## config.mk

```make
export PLATFORM = ihp-sg13g2
export DESIGN_NAME = reg_bank_flat
export DESIGN_NICKNAME = d
export VERILOG_FILES = /design/src/rtl/reg_bank_pkg.sv /design/src/rtl/reg_bank_if.sv /design/src/rtl/reg_bank_cell.sv /design/src/rtl/reg_bank.sv /design/src/flat_wrapper.sv
export SDC_FILE = /design/constraint.sdc
export NUM_CORES = 1
export LEC_CHECK = 0
export BUFFER_PORTS_ARGS = -buffer_cell sg13g2_buf_4
export CAP_MARGIN = 0
export CORE_MARGIN = 35
export CORE_UTILIZATION = 45
export DETAILED_ROUTE_END_ITERATION = 10
export GPL_ROUTABILITY_DRIVEN = 0
export PLACE_DENSITY = 0.76
export SLEW_MARGIN = 20
export SYNTH_ARGS = -nofsm -noshare
export SYNTH_HDL_FRONTEND = slang
export SYNTH_SLANG_ARGS = --single-unit
export TNS_END_PERCENT = 10
```

## constraint.sdc

```tcl
create_clock -name clk -period 2.4 [get_ports clk]
set_input_delay 0.12 -clock clk [delete_from_list [all_inputs] [get_ports clk]]
set_output_delay 0.12 -clock clk [all_outputs]
set_load 0.005 [all_outputs]
```

## src/rtl/reg_bank_pkg.sv

```systemverilog
// reg_bank_pkg: load destination codes and INC/DEC bit positions shared by
// the register bank, the control unit and the B-bus multiplexer.
package reg_bank_pkg;
    localparam logic [2:0] LD_NONE    = 3'd0;
    localparam logic [2:0] LD_PC      = 3'd1;
    localparam logic [2:0] LD_R1      = 3'd2;
    localparam logic [2:0] LD_R2      = 3'd3;
    localparam logic [2:0] LD_R3      = 3'd4;
    localparam logic [2:0] LD_R       = 3'd5;
    localparam logic [2:0] LD_AR      = 3'd6;
    localparam logic [2:0] LD_ILLEGAL = 3'd7;
    localparam int IDX_PC = 0;
    localparam int IDX_R1 = 1;
    localparam int IDX_R2 = 2;
    localparam int IDX_R  = 3;
endpackage

```

## src/rtl/reg_bank_if.sv

```systemverilog
// reg_bank_if: B-bus load/step controls and registered bank outputs.
// DEC is present only when REG_BANK_DEC_EN is defined.
interface reg_bank_if #(parameter int WIDTH = 16);
    logic [WIDTH-1:0] B_bus;
    logic [2:0]       LDsel;
    logic [3:0]       INC;
`ifdef REG_BANK_DEC_EN
    logic [3:0]       DEC;
`endif
    logic [WIDTH-1:0] PC, R1, R2, R3, R, AR;
    logic             Z;
    logic             ERR;
    modport master (
        output B_bus, LDsel, INC,
`ifdef REG_BANK_DEC_EN
        output DEC,
`endif
        input PC, R1, R2, R3, R, AR, Z, ERR
    );
    modport slave (
        input B_bus, LDsel, INC,
`ifdef REG_BANK_DEC_EN
        input DEC,
`endif
        output PC, R1, R2, R3, R, AR, Z, ERR
    );
endinterface

```

## src/rtl/reg_bank_cell.sv

```systemverilog
// reg_cell: WIDTH-bit register, priority load > inc/dec > hold, async reset.
// With REG_BANK_DEC_EN, simultaneous inc and dec cancel.
module reg_cell #(parameter int WIDTH = 16) (
    input  logic             clk,
    input  logic             reset,
    input  logic             load,
    input  logic             inc,
`ifdef REG_BANK_DEC_EN
    input  logic             dec,
`endif
    input  logic [WIDTH-1:0] d_i,
    output logic [WIDTH-1:0] q_o
);
    logic [WIDTH-1:0] q_q, q_d;
`ifdef REG_BANK_DEC_EN
    always_comb q_d = load ? d_i : (inc & ~dec) ? q_q + 1'b1 : (dec & ~inc) ? q_q - 1'b1 : q_q;
`else
    always_comb q_d = load ? d_i : inc ? q_q + 1'b1 : q_q;
`endif
    always_ff @(posedge clk or posedge reset)
        if (reset) q_q <= '0;
        else q_q <= q_d;
    assign q_o = q_q;
endmodule

```

## src/rtl/reg_bank.sv

```systemverilog
// reg_bank: six B-bus destination registers with per-register increments,
// zero flag on R and sticky illegal-load flag. Optional: REG_BANK_DEC_EN.
module reg_bank
    import reg_bank_pkg::*;
#(parameter int WIDTH = 16) (
    input logic        clk,
    input logic        reset,
    reg_bank_if.slave  bus
);
    localparam int N = 6;
    logic [N-1:0]     ld, inc;
    logic [WIDTH-1:0] q [N];
    logic             err_q, err_d;
    // cell order follows the load codes: PC, R1, R2, R3, R, AR
    assign inc = {1'b0, bus.INC[IDX_R], 1'b0, bus.INC[IDX_R2], bus.INC[IDX_R1], bus.INC[IDX_PC]};
`ifdef REG_BANK_DEC_EN
    logic [N-1:0] dec;
    assign dec = {1'b0, bus.DEC[IDX_R], 1'b0, bus.DEC[IDX_R2], bus.DEC[IDX_R1], bus.DEC[IDX_PC]};
`endif
    for (genvar g = 0; g < N; g++) begin : g_cell
        assign ld[g] = bus.LDsel == 3'(g + 1);
        reg_cell #(.WIDTH(WIDTH)) u_cell (
            .clk   (clk),
            .reset (reset),
            .load  (ld[g]),
            .inc   (inc[g]),
`ifdef REG_BANK_DEC_EN
            .dec   (dec[g]),
`endif
            .d_i   (bus.B_bus),
            .q_o   (q[g])
        );
    end
    always_comb err_d = err_q | (bus.LDsel == LD_ILLEGAL);
    always_ff @(posedge clk or posedge reset)
        if (reset) err_q <= 1'b0;
        else err_q <= err_d;
    assign bus.PC  = q[LD_PC - 1];
    assign bus.R1  = q[LD_R1 - 1];
    assign bus.R2  = q[LD_R2 - 1];
    assign bus.R3  = q[LD_R3 - 1];
    assign bus.R   = q[LD_R - 1];
    assign bus.AR  = q[LD_AR - 1];
    assign bus.Z   = q[LD_R - 1] == '0;
    assign bus.ERR = err_q;
endmodule

```

## src/flat_wrapper.sv

```systemverilog
// flat-port wrapper written by rule: the top's interface ports become plain ports
module reg_bank_flat import reg_bank_pkg::*;
#(parameter int WIDTH = 16)
  (clk, reset, bus_B_bus, bus_LDsel, bus_INC, bus_PC, bus_R1, bus_R2, bus_R3, bus_R, bus_AR, bus_Z, bus_ERR);
  reg_bank_if #(.WIDTH(WIDTH)) bus_i ();
  input logic clk;
  input logic reset;
  input wire logic [$bits(bus_i.B_bus)-1:0] bus_B_bus;
  input wire logic [$bits(bus_i.LDsel)-1:0] bus_LDsel;
  input wire logic [$bits(bus_i.INC)-1:0] bus_INC;
  output wire logic [$bits(bus_i.PC)-1:0] bus_PC;
  output wire logic [$bits(bus_i.R1)-1:0] bus_R1;
  output wire logic [$bits(bus_i.R2)-1:0] bus_R2;
  output wire logic [$bits(bus_i.R3)-1:0] bus_R3;
  output wire logic [$bits(bus_i.R)-1:0] bus_R;
  output wire logic [$bits(bus_i.AR)-1:0] bus_AR;
  output wire logic [$bits(bus_i.Z)-1:0] bus_Z;
  output wire logic [$bits(bus_i.ERR)-1:0] bus_ERR;
  assign bus_i.B_bus = bus_B_bus;
  assign bus_i.LDsel = bus_LDsel;
  assign bus_i.INC = bus_INC;
  assign bus_PC = bus_i.PC;
  assign bus_R1 = bus_i.R1;
  assign bus_R2 = bus_i.R2;
  assign bus_R3 = bus_i.R3;
  assign bus_R = bus_i.R;
  assign bus_AR = bus_i.AR;
  assign bus_Z = bus_i.Z;
  assign bus_ERR = bus_i.ERR;
  reg_bank #(.WIDTH(WIDTH)) u_core (.clk(clk), .reset(reset), .bus(bus_i));
endmodule
```

## ihp-sg13g2_excerpts/config.mk

```make
# From ihp-sg13g2/config.mk (excerpt)
# The design's config.mk overrides what is set with ?=.
export DONT_USE_CELLS += \
sg13g2_lgcp_1 \
sg13g2_sighold \
sg13g2_slgcp_1 \
sg13g2_dfrbp_2
export MIN_ROUTING_LAYER    ?= Metal2
export MAX_ROUTING_LAYER    ?= Metal5
```

## ihp-sg13g2_excerpts/tech.lef

```lef
# From ihp-sg13g2/lef/sg13g2_tech.lef (excerpt)
LAYER Metal2
  TYPE ROUTING ;
  DIRECTION VERTICAL ;
  PITCH 0.48 ;
  WIDTH 0.20 ;
END Metal2
LAYER Metal3
  TYPE ROUTING ;
  DIRECTION HORIZONTAL ;
  PITCH 0.42 ;
  WIDTH 0.20 ;
END Metal3
LAYER Metal4
  TYPE ROUTING ;
  DIRECTION VERTICAL ;
  PITCH 0.48 ;
  WIDTH 0.20 ;
END Metal4
LAYER Metal5
  TYPE ROUTING ;
  DIRECTION HORIZONTAL ;
  PITCH 0.42 ;
  WIDTH 0.20 ;
END Metal5
# From ihp-sg13g2/lef/sg13g2_stdcell.lef (excerpt)
SITE CoreSite
  CLASS CORE ;
  SIZE 0.48 BY 3.78 ;
END CoreSite
```

## ihp-sg13g2_excerpts/setRC.tcl

```tcl
# From ihp-sg13g2/setRC.tcl (excerpt)
# kohm/um and pF/um, for estimates until the routed wires are extracted.
set_layer_rc -layer Metal2 -resistance 2.53519E-03 -capacitance 1.69121E-04
set_layer_rc -layer Metal3 -resistance 1.54329E-03 -capacitance 1.82832E-04
set_layer_rc -layer Metal4 -resistance 6.31424E-04 -capacitance 1.66454E-04
set_layer_rc -layer Metal5 -resistance 6.84051E-04 -capacitance 8.57431E-05
set_wire_rc -signal -resistance 2.07259E-03 -capacitance 1.73072E-04
set_wire_rc -clock -resistance 2.48603E-03 -capacitance 1.44812E-04
```

## ihp-sg13g2_excerpts/cells.lib

```liberty
/* Parts of the Liberty data used for synthesis and timing (excerpt, values as in the source).
   Cells: for some kinds of gate, the type with the most instances after synthesis of run 1. It also
   covers part of the worst setup path after synthesis of run 1. Delay tables are given for some
   arcs of that path. Other cells, attributes and tables are omitted. */
/* ihp-sg13g2/lib/sg13g2_stdcell_typ_1p20V_25C.lib */
library (sg13g2_stdcell_typ_1p20V_25C) {
  delay_model : table_lookup;
  capacitive_load_unit (1,pf);
  leakage_power_unit : "1pW";
  time_unit : "1ns";
  voltage_unit : "1V";
  input_threshold_pct_fall : 50;
  input_threshold_pct_rise : 50;
  nom_temperature : 25;
  nom_voltage : 1.2;
  output_threshold_pct_fall : 50;
  output_threshold_pct_rise : 50;
  slew_lower_threshold_pct_fall : 20;
  slew_lower_threshold_pct_rise : 20;
  slew_upper_threshold_pct_fall : 80;
  slew_upper_threshold_pct_rise : 80;
  operating_conditions (sg13g2_stdcell_typ_1p20V_25C) {
    process : 1;
    temperature : 25;
    voltage : 1.2;
  }
  lu_table_template (TIMING_DELAY_7x7ds1) {
    variable_1 : input_net_transition;
    variable_2 : total_output_net_capacitance;
  }
  cell (sg13g2_buf_4) {
    area : 14.5152;
    pin (X) {
      direction : "output";
      function : "A";
      timing () {
        related_pin : "A";
        timing_sense : positive_unate;
        timing_type : combinational;
        cell_fall (TIMING_DELAY_7x7ds1) {
          index_1 ("0.0186, 0.0966, 0.174, 0.3294, 0.6408, 1.263, 2.5074");
          index_2 ("0.001, 0.0936, 0.156, 0.2592, 0.432, 0.72, 1.2");
          values ( \
            "0.0624446, 0.126646, 0.162059, 0.219971, 0.3164, 0.47678, 0.744084", \
            "0.0998451, 0.165055, 0.200625, 0.258456, 0.354944, 0.515315, 0.782426", \
            "0.124525, 0.191821, 0.227359, 0.285247, 0.381483, 0.541902, 0.809068", \
            "0.159644, 0.231784, 0.267445, 0.325087, 0.421314, 0.581694, 0.848629", \
            "0.206049, 0.287523, 0.324136, 0.381138, 0.476863, 0.636349, 0.903047", \
            "0.260422, 0.356317, 0.393672, 0.451581, 0.546171, 0.704788, 0.970741", \
            "0.316414, 0.433542, 0.476436, 0.536923, 0.632485, 0.792146, 1.05667" \
          );
        }
      }
    }
    pin (A) {
      direction : "input";
      capacitance : 0.00370215;
    }
  }
  cell (sg13g2_dfrbpq_1) {
    area : 48.9888;
    cell_leakage_power : 510.516;
    pin (Q) {
      direction : "output";
      function : "IQ";
      timing () {
        related_pin : "CLK";
        timing_sense : non_unate;
        timing_type : rising_edge;
        cell_rise (TIMING_DELAY_7x7ds1) {
          index_1 ("0.0186, 0.0966, 0.174, 0.3294, 0.6408, 1.263, 2.5074");
          index_2 ("0.001, 0.0234, 0.039, 0.0648, 0.108, 0.18, 0.3");
          values ( \
            "0.156312, 0.221556, 0.264872, 0.336742, 0.456284, 0.655461, 0.98727", \
            "0.193883, 0.259702, 0.303134, 0.374646, 0.494267, 0.693571, 1.02603", \
            "0.219552, 0.28525, 0.328671, 0.400172, 0.519756, 0.718981, 1.05283", \
            "0.258003, 0.323679, 0.367198, 0.438686, 0.558207, 0.75734, 1.0894", \
            "0.313349, 0.378983, 0.422406, 0.494019, 0.613563, 0.812697, 1.14462", \
            "0.389671, 0.455303, 0.498808, 0.570266, 0.689911, 0.889149, 1.22102", \
            "0.492522, 0.55849, 0.601935, 0.673454, 0.793027, 0.992345, 1.32417" \
          );
        }
      }
    }
    pin (CLK) {
      direction : "input";
      capacitance : 0.00276968;
    }
    pin (D) {
      direction : "input";
      capacitance : 0.00141962;
    }
    pin (RESET_B) {
      direction : "input";
      capacitance : 0.00508666;
    }
    ff (IQ,IQN) {
      clear : "RESET_B'";
      clocked_on : "CLK";
      next_state : "D";
    }
  }
  cell (sg13g2_nand2_1) {
    area : 7.2576;
    cell_leakage_power : 81.2456;
    pin (Y) {
      direction : "output";
      function : "!(A*B)";
    }
    pin (A) {
      direction : "input";
      capacitance : 0.00288593;
    }
    pin (B) {
      direction : "input";
      capacitance : 0.00297812;
    }
  }
  cell (sg13g2_o21ai_1) {
    area : 9.072;
    cell_leakage_power : 126.64;
    pin (Y) {
      direction : "output";
      function : "!((A1+A2)*B1)";
    }
    pin (A1) {
      direction : "input";
      capacitance : 0.00337155;
    }
    pin (A2) {
      direction : "input";
      capacitance : 0.0033406;
    }
    pin (B1) {
      direction : "input";
      capacitance : 0.00320963;
    }
  }
  cell (sg13g2_or4_1) {
    area : 14.5152;
    pin (X) {
      direction : "output";
      function : "(A+B+C+D)";
      timing () {
        related_pin : "B";
        timing_sense : positive_unate;
        timing_type : combinational;
        cell_fall (TIMING_DELAY_7x7ds1) {
          index_1 ("0.0186, 0.0966, 0.174, 0.3294, 0.6408, 1.263, 2.5074");
          index_2 ("0.001, 0.0234, 0.039, 0.0648, 0.108, 0.18, 0.3");
          values ( \
            "0.181325, 0.268258, 0.309495, 0.371542, 0.469797, 0.630878, 0.897487", \
            "0.207851, 0.294941, 0.336359, 0.39829, 0.496781, 0.65741, 0.924235", \
            "0.227657, 0.315357, 0.35701, 0.419156, 0.517663, 0.678368, 0.945088", \
            "0.258387, 0.349032, 0.391333, 0.45422, 0.553224, 0.714335, 0.981001", \
            "0.302247, 0.398725, 0.442148, 0.507058, 0.606433, 0.768389, 1.03559", \
            "0.357029, 0.466293, 0.512459, 0.57855, 0.680087, 0.842298, 1.10993", \
            "0.432133, 0.563084, 0.615348, 0.686853, 0.790873, 0.955316, 1.22272" \
          );
        }
      }
    }
    pin (A) {
      direction : "input";
      capacitance : 0.00258785;
    }
    pin (B) {
      direction : "input";
      capacitance : 0.00249715;
    }
    pin (C) {
      direction : "input";
      capacitance : 0.00246439;
    }
    pin (D) {
      direction : "input";
      capacitance : 0.00238229;
    }
  }
}
```

* Cells and area after synthesis of run 1, for the excerpt's cell types
Cells by type:
- dfrbpq_1 | count 97, total area 4751.9 um2
- nand2_1 | count 58, total area 420.9 um2
- o21ai_1 | count 43, total area 390.1 um2
- buf_4 | count 5, total area 72.6 um2
- or4_1 | count 3, total area 43.5 um2
- types not in the excerpt (23) | count 281, total area 3197.0 um2
- all cells | count 487, total area 8876.0 um2

* Cell delays on the worst setup path before layout of run 1
Ideal clock, no wire load.
Start of the path: path kind register to register, launch clock arrival 0.0000 ns
Arcs:
- dfrbpq_1 | arc CLK->Q, edge in and out rise->rise, input slew 0.0000 ns, load 0.0198 pF, cell delay 0.2020 ns, arrival at the output 0.2020 ns
- nand4_1 | arc B->Y, edge in and out rise->fall, input slew 0.0894 ns, load 0.0147 pF, cell delay 0.2066 ns, arrival at the output 0.4086 ns
- or3_1 | arc A->X, edge in and out fall->fall, input slew 0.1967 ns, load 0.0036 pF, cell delay 0.1916 ns, arrival at the output 0.6003 ns
- buf_4 | arc A->X, edge in and out fall->fall, input slew 0.0376 ns, load 0.0165 pF, cell delay 0.0824 ns, arrival at the output 0.6826 ns
- or4_1 | arc B->X, edge in and out fall->fall, input slew 0.0283 ns, load 0.0029 pF, cell delay 0.1921 ns, arrival at the output 0.8747 ns
- nand4_1 | arc C->Y, edge in and out fall->rise, input slew 0.0419 ns, load 0.0014 pF, cell delay 0.0440 ns, arrival at the output 0.9187 ns
At the end point: data arrival time 0.9187 ns, required time 2.2784 ns, path slack 1.3598 ns

==> results of run 1 <==
## power by group through the flow
stage               Clock [mW]  Sequential (mW)  Combinational, mW
detailed placement           0             3.03               1.16
finish                    1.52             3.03               1.13
global placement             0             3.02               1.13
CTS                       1.53             3.03               1.16
floorplan                    0             2.96              0.489
global route              1.59             3.07               1.24
## cell type report
cell class | instances | area, um^2 | area share [%]
sequential | 97 | 4752 | 41.43
inverter | 13 | 70.76 | 0.6169
clock buffer | 17 | 749.3 | 6.533
timing repair buffer | 166 | 2090 | 18.22
multi-input combinational | 340 | 3727 | 32.49
clock inverter | 15 | 81.65 | 0.7118
## cell families after synthesis
kind of cell              after synthesis
xor gates and xnor gates               59
and+or+nand+nor                       183
muxes                                  33
DFF                                    97
AOI/OAI and AO/OA                      65
buffers and inverters                  50
## layout by cell type (no fill, tap or decap), drive strengths merged, types with 3 or more instances in the layout
master	count
a21o	3
a21oi	19
and2	6
and4	7
buf	183
dfrbpq	97
inv	28
mux2	33
nand2	58
nand2b	4
nand3	20
nand3b	3
nand4	24
nor2	25
nor3	10
nor4	16
o21ai	43
or4	3
xnor2	33
xor2	26
## critical path, cell delays in order, from the launching register on
cell,delay [ns]
dfrbpq_1,0.24
nand4_1,0.38
nor4_2,0.29
a21o_1,0.17
nand3_1,0.07
## per-layer routing
layer	track usage, %	up-vias	share of wire (%)
Metal1	-	2071	-
Metal2	15.43	1905	52
Metal3	11.07	91	46
Metal4	0	0	2.0
Metal5	0	-	0
## how the worst max path moves through the flow
stage,startpoint,to,slack [ns],depth (start not counted)
floorplan,reset,u_core.bus.ERR,0.40,1
detailed placement,bus_LDsel[0],u_core.g_cell[0].u_cell.q_o[2],1.11,7
global route,u_core.g_cell[2].u_cell.q_o[0],u_core.g_cell[2].u_cell.q_o[15],1.04,4
global placement,bus_LDsel[0],u_core.g_cell[0].u_cell.q_o[1],1.16,7
CTS,u_core.g_cell[2].u_cell.q_o[4],u_core.g_cell[2].u_cell.q_o[15],1.12,4
finish,u_core.g_cell[2].u_cell.q_o[3],u_core.g_cell[2].u_cell.q_o[15],1.12,4
## metrics by stage
step	setup WS (ns)	hold WS, ns
6_report	1.119	0.02131
5_1_grt	1.037	0.003460
4_1_cts	1.122	0.006423
3_5_place_dp	1.110	0.2788
3_3_place_gp	1.160	0.2749
2_1_floorplan	0.4005	0.2156
## registers in the layout, indices dropped and copies added, names as in the netlist
signal,cells
u_core.g_cell.u_cell.q_o,96
u_core.bus.ERR,1
==> results.cfg, run 1 <==
[worst_setup_path]
cp.required_ns = 2.57
arrival_ns = 1.45
r2r_slack_ns = 1.12
end_kind = register
cp_max_fo = 8
reg2regPathDepth = 4
startpoint_type = register
rr_endpoint = u_core.g_cell[2].u_cell.q_o[15]
r2r_start = u_core.g_cell[2].u_cell.q_o[3]
worst-setup-path-type = register to register

[routing]
dr_wl_metal4_um = 433
vias = 4067
wl_metal3_um = 10290
wl_per_cell_um = 34.23
final_antenna_net_count = 0
drc = 0
first_pass_iters = 4
wirelength_um = 22180
wl_metal2_um = 11460
drt_iter0_markers = 240
route.detailed.vias_per_inst = 6.276

[synthesis]
yosys.cell_types.count = 28
avgSynthCellArea_um2 = 18.23
synth_xor_area_share_pct = 9.648
synth_top_area_share_pct = 53.54
synth_mux_area_share_pct = 6.746
synth_seq_cells = 97
yosysMostFrequentCell = dfrbpq_1
synth_compound_area_share_pct = 6.766
synth_common_cells = dfrbpq_1, nand2_1, o21ai_1
synth_cells = 487
synth_comb_area_leader = simple AND/OR/NAND/NOR gates
synth_top_cell_by_area = dfrbpq_1
synth_area_um2 = 8876
seq_area_frac_synth_pct = 53.54
synth-simple-area-share_pct = 18.83
yosys_most_used_dff = dfrbpq_1
syn-num-nets = 512
ys_warn_count = 1
synthTopCellsByArea = dfrbpq_1, mux2_1, xnor2_1

[clocking]
cts_buffer_depth = 2
clock_latency_ns = 0.29
post_cts_resized = 0
numCtsBuffers = 17
cts.htree.levels = 4
path_clk_slew_ns = 0.03
cts_sinks = 97
root_buffer = buf_8
postCtsSetupBuffers = 0
postCtsHoldBufs = 0
cts_tree = built

[placement]
placed_area_um2 = 10640
dp_cells = 616
io_buffers = 122
place_hpwl_um = 17510

[finish]
drive_above_1_share_pct = 21.76
diodes = 0
nets = 660
syn_to_final_growth_pct = 29.23
final_cells = 648
fillers = 968
finalInstanceArea_um2 = 11470
final_core_util_pct = 60.14

[sta]
grt_setup_unrepaired = no
skew_ns = 0.002944
finalCriticalPeriod_ns = 1.281
finalSetupTns_ns = 0
drv_fanout = 1
tightest_slew_ns = 0.4360
slew_viol_final = 0
relSlewSlack_pct = 82.61
clock.fmax_ghz = 0.7809
fin_crit_sh_pct = 53.36
hold_violations = 0
finalSetupViolCount = 0

[die]
die_w_um = 210.4
fp-row-count = 36
floorplan.initialDensity_pct = 46.54
core_um2 = 19070
dieArea_um2 = 44290
io_pins = 123
die_h_um = 210.4
tap-cell-count = 0

[power_and_ir_drop]
seqPwrFrac_pct = 53.3
p_sw_share_pct = 22.56
p_clk_share_pct = 26.8
p_int_mw = 4.395
fin_total_pwr_mw = 5.675
p_leak_nw = 563.9
ir_drop_v = 0.004113
switching_power_mw = 1.280
combPwrFrac_pct = 19.9
cellPowerDensity_nw_per_um2 = 494.8

[outcome]
status = finished, violations left
violations = max-fanout violations

[hold_path]
holdPathStages = 3
whs_endpoint = u_core.bus.ERR
min_from = bus_LDsel[1]
hold_path.class = input pin to register

[global_routing]
grt_max_degree = 17
antenna_found_initial = 0
grt_pass1_vias = 4110
grt_overflow = 0
grt_usage_pct = 6.530
grt_pass1_wl_um = 31920

[job]
maxCapViolations = 0
Power figures use the tool's default switching activity.
==> run 2, diff against run 1 <==
PLACE_DENSITY = 0.79   (was 0.76)
clock period = 1 ns   (was 2.4 ns; I/O delays follow)
==> results.cfg, run 2 (synthesized netlist as in run 1, its figures left out) <==
[power_and_ir_drop]
cellPowerDensity_nw_per_um2 = 1124
ir_drop_v = 0.02708
p_leak_nw = 513.3

[job]
maxCapViolations = 0

[global_routing]
grt_max_degree = 17
grt_pass1_vias = 4570
grt_pass1_wl_um = 35840
metal4_usage_pct = 0.1160
use_metal2_pct = 17.37
antenna_found_initial = 0
grt_usage_pct = 7.244
top_usage_layer = Metal2
grt_overflow = 0
metal3_usage_pct = 11.99

[sta]
grt_setup_unrepaired = yes
setup_slack_ns = -0.09532
finalCriticalPeriod_ns = 1.095
hold_violations = 0
tightest_slew_ns = 0.2896
drv_fanout = 1
clock.fmax_ghz = 0.9130
relSlewSlack_pct = 88.45
fin_crit_sh_pct = 109.5
slew_viol_final = 0
skew_ns = 0.004975
finalSetupViolCount = 8

[worst_setup_path]
r2r_slack_ns = -0.04
r2r_start = u_core.g_cell[2].u_cell.q_o[8]
worstSetupStartpoint = u_core.g_cell[4].u_cell.q_o[11]
path_cells = buf_8 -> nor4_2 -> and4_1 -> buf_8
cp_max_fo = 2
worst-setup-path-type = register to primary output
cpPeakStageDelay_ns = 0.23
arrival_ns = 1.05
cp_common_cell = buf_8
startpoint_type = register
critical-path-top-delay-family = simple AND/OR/NAND/NOR gates
end_kind = primary output
critPathBufInv = 2
cp.required_ns = 0.95
cp_slowest_cell = and4_1

[clocking]
cts_buffer_depth = 2
cts_tree = built
cts_sinks = 97
root_buffer = buf_8
path_clk_slew_ns = 0.03
clock_latency_ns = 0.30
numCtsBuffers = 17
cts.htree.levels = 4

[routing]
first_pass_iters = 5
vias = 4555
route.detailed.vias_per_inst = 6.122
wirelength_um = 24720
drt_iter0_markers = 333
final_antenna_net_count = 0
wl_per_cell_um = 33.22
drc = 0

[die]
die_h_um = 210.4
core_um2 = 19070
dieArea_um2 = 44290
floorplan.initialDensity_pct = 46.54
die_w_um = 210.4
tap-cell-count = 0
io_pins = 123
fp-row-count = 36

[finish]
diodes = 0
final_core_util_pct = 66.98
nets = 756
drive_above_1_share_pct = 27.96
syn_to_final_growth_pct = 43.93
mostFrequentLayoutCell = buf_4
seqCellArea_um2 = 4766
multi_input_area_um2 = 3897
fillers = 850
final_cell_mix = buf_4, dfrbpq_1, buf_1, nand2_1, o21ai_1
finalInstanceArea_um2 = 12780
largest_reg_flops = 96

[hold_path]
min_from = bus_INC[1]
hold_path.class = input pin to register

[placement]
io_buffers = 122
place_hpwl_um = 18690
pre_cts_slack_ns = -0.05159
placed_area_um2 = 11200

[outcome]
violations = max-fanout violations, negative setup slack
status = finished, violations left
==> run 2: metal layers <==
| layer | part of all wire, % | wire (um) |
|---|---|---|
| Metal5 | 0.0081 | 2 |
| Metal4 | 3.3 | 804 |
| Metal3 | 45 | 11230 |
| Metal2 | 51 | 12680 |
==> run 2: final cells by class <==
cell class                 instances  area share (%)
multi-input combinational        340           30.51
clock inverter                    15          0.6391
sequential                        97           37.31
inverter                          13          0.5965
clock buffer                      17           5.866
timing repair buffer             262           25.08
==> run 2: tightest hold or removal path, stage by stage <==
cell and delay (ns):
buf_4 0.07, nand3_1 0.05, xor2_1 0.08, o21ai_1 0.06
==> run 2: final timing paths <==
path	end	cells after the start
max	bus_Z	4
min	u_core.g_cell[1].u_cell.q_o[2]	4
max reg2reg	u_core.g_cell[2].u_cell.q_o[15]	4
min reg2reg	u_core.g_cell[5].u_cell.q_o[15]	2
max in group asynchronous	u_core.g_cell[2].u_cell.q_o[13]	5
min in group asynchronous	u_core.g_cell[1].u_cell.q_o[6]	3
==> run 2: report_power, final <==
group	total [mW]	switching, mW	internal [mW]
clock network	3.68	1.24	2.44
logic	3.74	1.68	2.06
registers	6.95	0.441	6.51
total	14.4	3.36	11.0
==> run 2: metrics by stage <==
stage          cells  power, mW  hold slack, ns  setup TNS, ns
6_report         744      14.36         0.04672        -0.1897
5_1_grt          744      14.96         0.04679         -1.128
4_1_cts          742      14.35         0.03426       -0.09422
3_5_place_dp     683      10.40          0.2480        -0.1066
3_3_place_gp     683      10.27          0.2431              0
2_1_floorplan    487      8.246          0.1456       -0.06173
==> run 2: what timing repair did <==
item / 4_1_cts / 5_1_grt
setup buffers: 5 / 3
endpoints found under the hold margin: 89 / 0
hold buffers: 23 / 0
resized for setup: 35 / 25
endpoints found under the setup margin: 11 / 41
pin swaps: 13 / 22
==> run 3, diff against run 2 <==
PLACE_DENSITY = 0.84   (was 0.79)
==> results.cfg, run 3 (synthesized netlist as in run 1, its figures left out) <==
[power_and_ir_drop]
cellPowerDensity_nw_per_um2 = 1126
p_sw_share_pct = 23.23
switching_power_mw = 3.354
ir_drop_v = 0.02328
p_int_mw = 11.08
p_leak_nw = 512.1
p_clk_share_pct = 25.3
combPwrFrac_pct = 26.3
seqPwrFrac_pct = 48.3

[die]
tap-cell-count = 0
io_pins = 123
dieArea_um2 = 44290
die_h_um = 210.4
floorplan.initialDensity_pct = 46.54
core_um2 = 19070
die_w_um = 210.4
fp-row-count = 36

[global_routing]
grt_max_degree = 17
grt_usage_pct = 7.128
antenna_found_initial = 0
grt_pass1_vias = 4511
grt_overflow = 0
grt_pass1_wl_um = 35190

[worst_setup_path]
cpPeakStageDelay_ns = 0.21
arrival_ns = 1.01
startpoint_type = register
cp.required_ns = 0.95
cp_slowest_cell = and4_1
worst-setup-path-type = register to primary output
critPathBufInv = 2
critical-path-top-delay-family = simple AND/OR/NAND/NOR gates
end_kind = primary output
cp_max_fo = 4
path_cells = buf_2 -> nor4_2 -> and4_1 -> buf_8

[routing]
wl_per_cell_um = 33.20
drc = 0
first_pass_iters = 4
final_antenna_net_count = 0
vias = 4578
wirelength_um = 24800
route.detailed.vias_per_inst = 6.129
drt_iter0_markers = 252

[clocking]
path_clk_slew_ns = 0.03
cts_buffer_depth = 2
clock_latency_ns = 0.30
root_buffer = buf_8
cts_sinks = 97
cts.htree.levels = 4
numCtsBuffers = 17
cts_tree = built

[finish]
seqCellArea_um2 = 4768
nets = 759
multi_input_area_um2 = 3885
drive_above_1_share_pct = 28.51
mostFrequentLayoutCell = buf_4
largest_reg_flops = 96
syn_to_final_growth_pct = 44.42
fillers = 859
final_cell_mix = buf_4, dfrbpq_1, buf_1, nand2_1, o21ai_1
finalInstanceArea_um2 = 12820
final_core_util_pct = 67.21
diodes = 0

[sta]
relSlewSlack_pct = 90.04
fin_crit_sh_pct = 105.5
skew_ns = 0.003222
drv_fanout = 1
clock.fmax_ghz = 0.9476
hold_violations = 0
tightest_slew_ns = 0.2498
finalCriticalPeriod_ns = 1.055
slew_viol_final = 0
grt_setup_unrepaired = yes
finalSetupViolCount = 8
setup_slack_ns = -0.05530

[placement]
io_buffers = 122
place_hpwl_um = 18550
placed_area_um2 = 11200

[hold_path]
hold_path.class = input pin to register

[job]
maxCapViolations = 0

[outcome]
status = finished, violations left
violations = max-fanout violations, negative setup slack
## run 3: final timing paths
kind	endpoint	slack, ns	from	cells after the start
max	bus_Z	-0.06	u_core.g_cell[4].u_cell.q_o[0]	4
min	u_core.g_cell[1].u_cell.q_o[2]	0.04	bus_INC[1]	4
max reg2reg	u_core.g_cell[0].u_cell.q_o[14]	-0.05	u_core.g_cell[0].u_cell.q_o[2]	5
min reg2reg	u_core.g_cell[5].u_cell.q_o[15]	0.30	u_core.g_cell[5].u_cell.q_o[15]	2
max in group asynchronous	u_core.g_cell[1].u_cell.q_o[3]	0.08	reset	6
min in group asynchronous	u_core.g_cell[5].u_cell.q_o[14]	0.38	reset	3
## run 3: repair_timing
| item | in CTS | in global routing |
|---|---|---|
| endpoints found under the setup margin | 14 | 47 |
| setup buffers | 3 | 8 |
| pin swaps | 7 | 14 |
| gates resized for setup | 29 | 30 |
| hold endpoints to repair | 91 | 0 |
| hold buffers | 23 | 0 |
## run 3: worst register-to-register path: cells and delay by family (launching register included)
| kind | cells | stage delay (ns) |
|---|---|---|
| and+or+nand+nor | 2 | 0.33 |
| DFF | 1 | 0.19 |
| xor gates and xnor gates | 1 | 0.16 |
| buffers and inverters | 1 | 0.13 |
| muxes | 1 | 0.12 |
## run 3: final cells by class
| class | count | area share, % |
|---|---|---|
| Inverter | 13 | 0.5945 |
| Timing Repair Buffer | 265 | 25.42 |
| Multi-Input combinational cell | 340 | 30.30 |
| Sequential cell | 97 | 37.20 |
| Clock inverter | 15 | 0.6369 |
| Clock buffer | 17 | 5.846 |
## run 3: metrics by stage
stage          setup TNS, ns  hold slack (ns)  instances  setup slack [ns]  power [mW]
2_1_floorplan       -0.06173           0.1456        487          -0.04022       8.246
3_3_place_gp               0           0.2392        680           0.02569       10.25
3_5_place_dp        -0.07291           0.2395        681          -0.02305       10.40
4_1_cts              -0.2135          0.02580        739          -0.07250       14.31
5_1_grt               -1.288          0.03588        747           -0.1292       15.00
6_report             -0.2871          0.04133        747          -0.05530       14.43
## run 3: layer usage
layer,routed length (um),GRT usage (%),vias to the layer above
Metal1,-,-,2278
Metal4,874,0.06769,0
Metal3,10250,10.69,135
Metal5,0,0,-
Metal2,13680,18.53,2165
## run 3: power groups by stage
| stage | combinational [mW] | sequential, mW | clock, mW |
|---|---|---|---|
| 5_1_grt | 4.14 | 7.04 | 3.82 |
| 3_5_place_dp | 3.44 | 6.96 | 0 |
| 4_1_cts | 3.67 | 6.95 | 3.68 |
| 3_3_place_gp | 3.34 | 6.91 | 0 |
| 2_1_floorplan | 1.17 | 7.07 | 0 |
| 6_report | 3.80 | 6.98 | 3.66 |
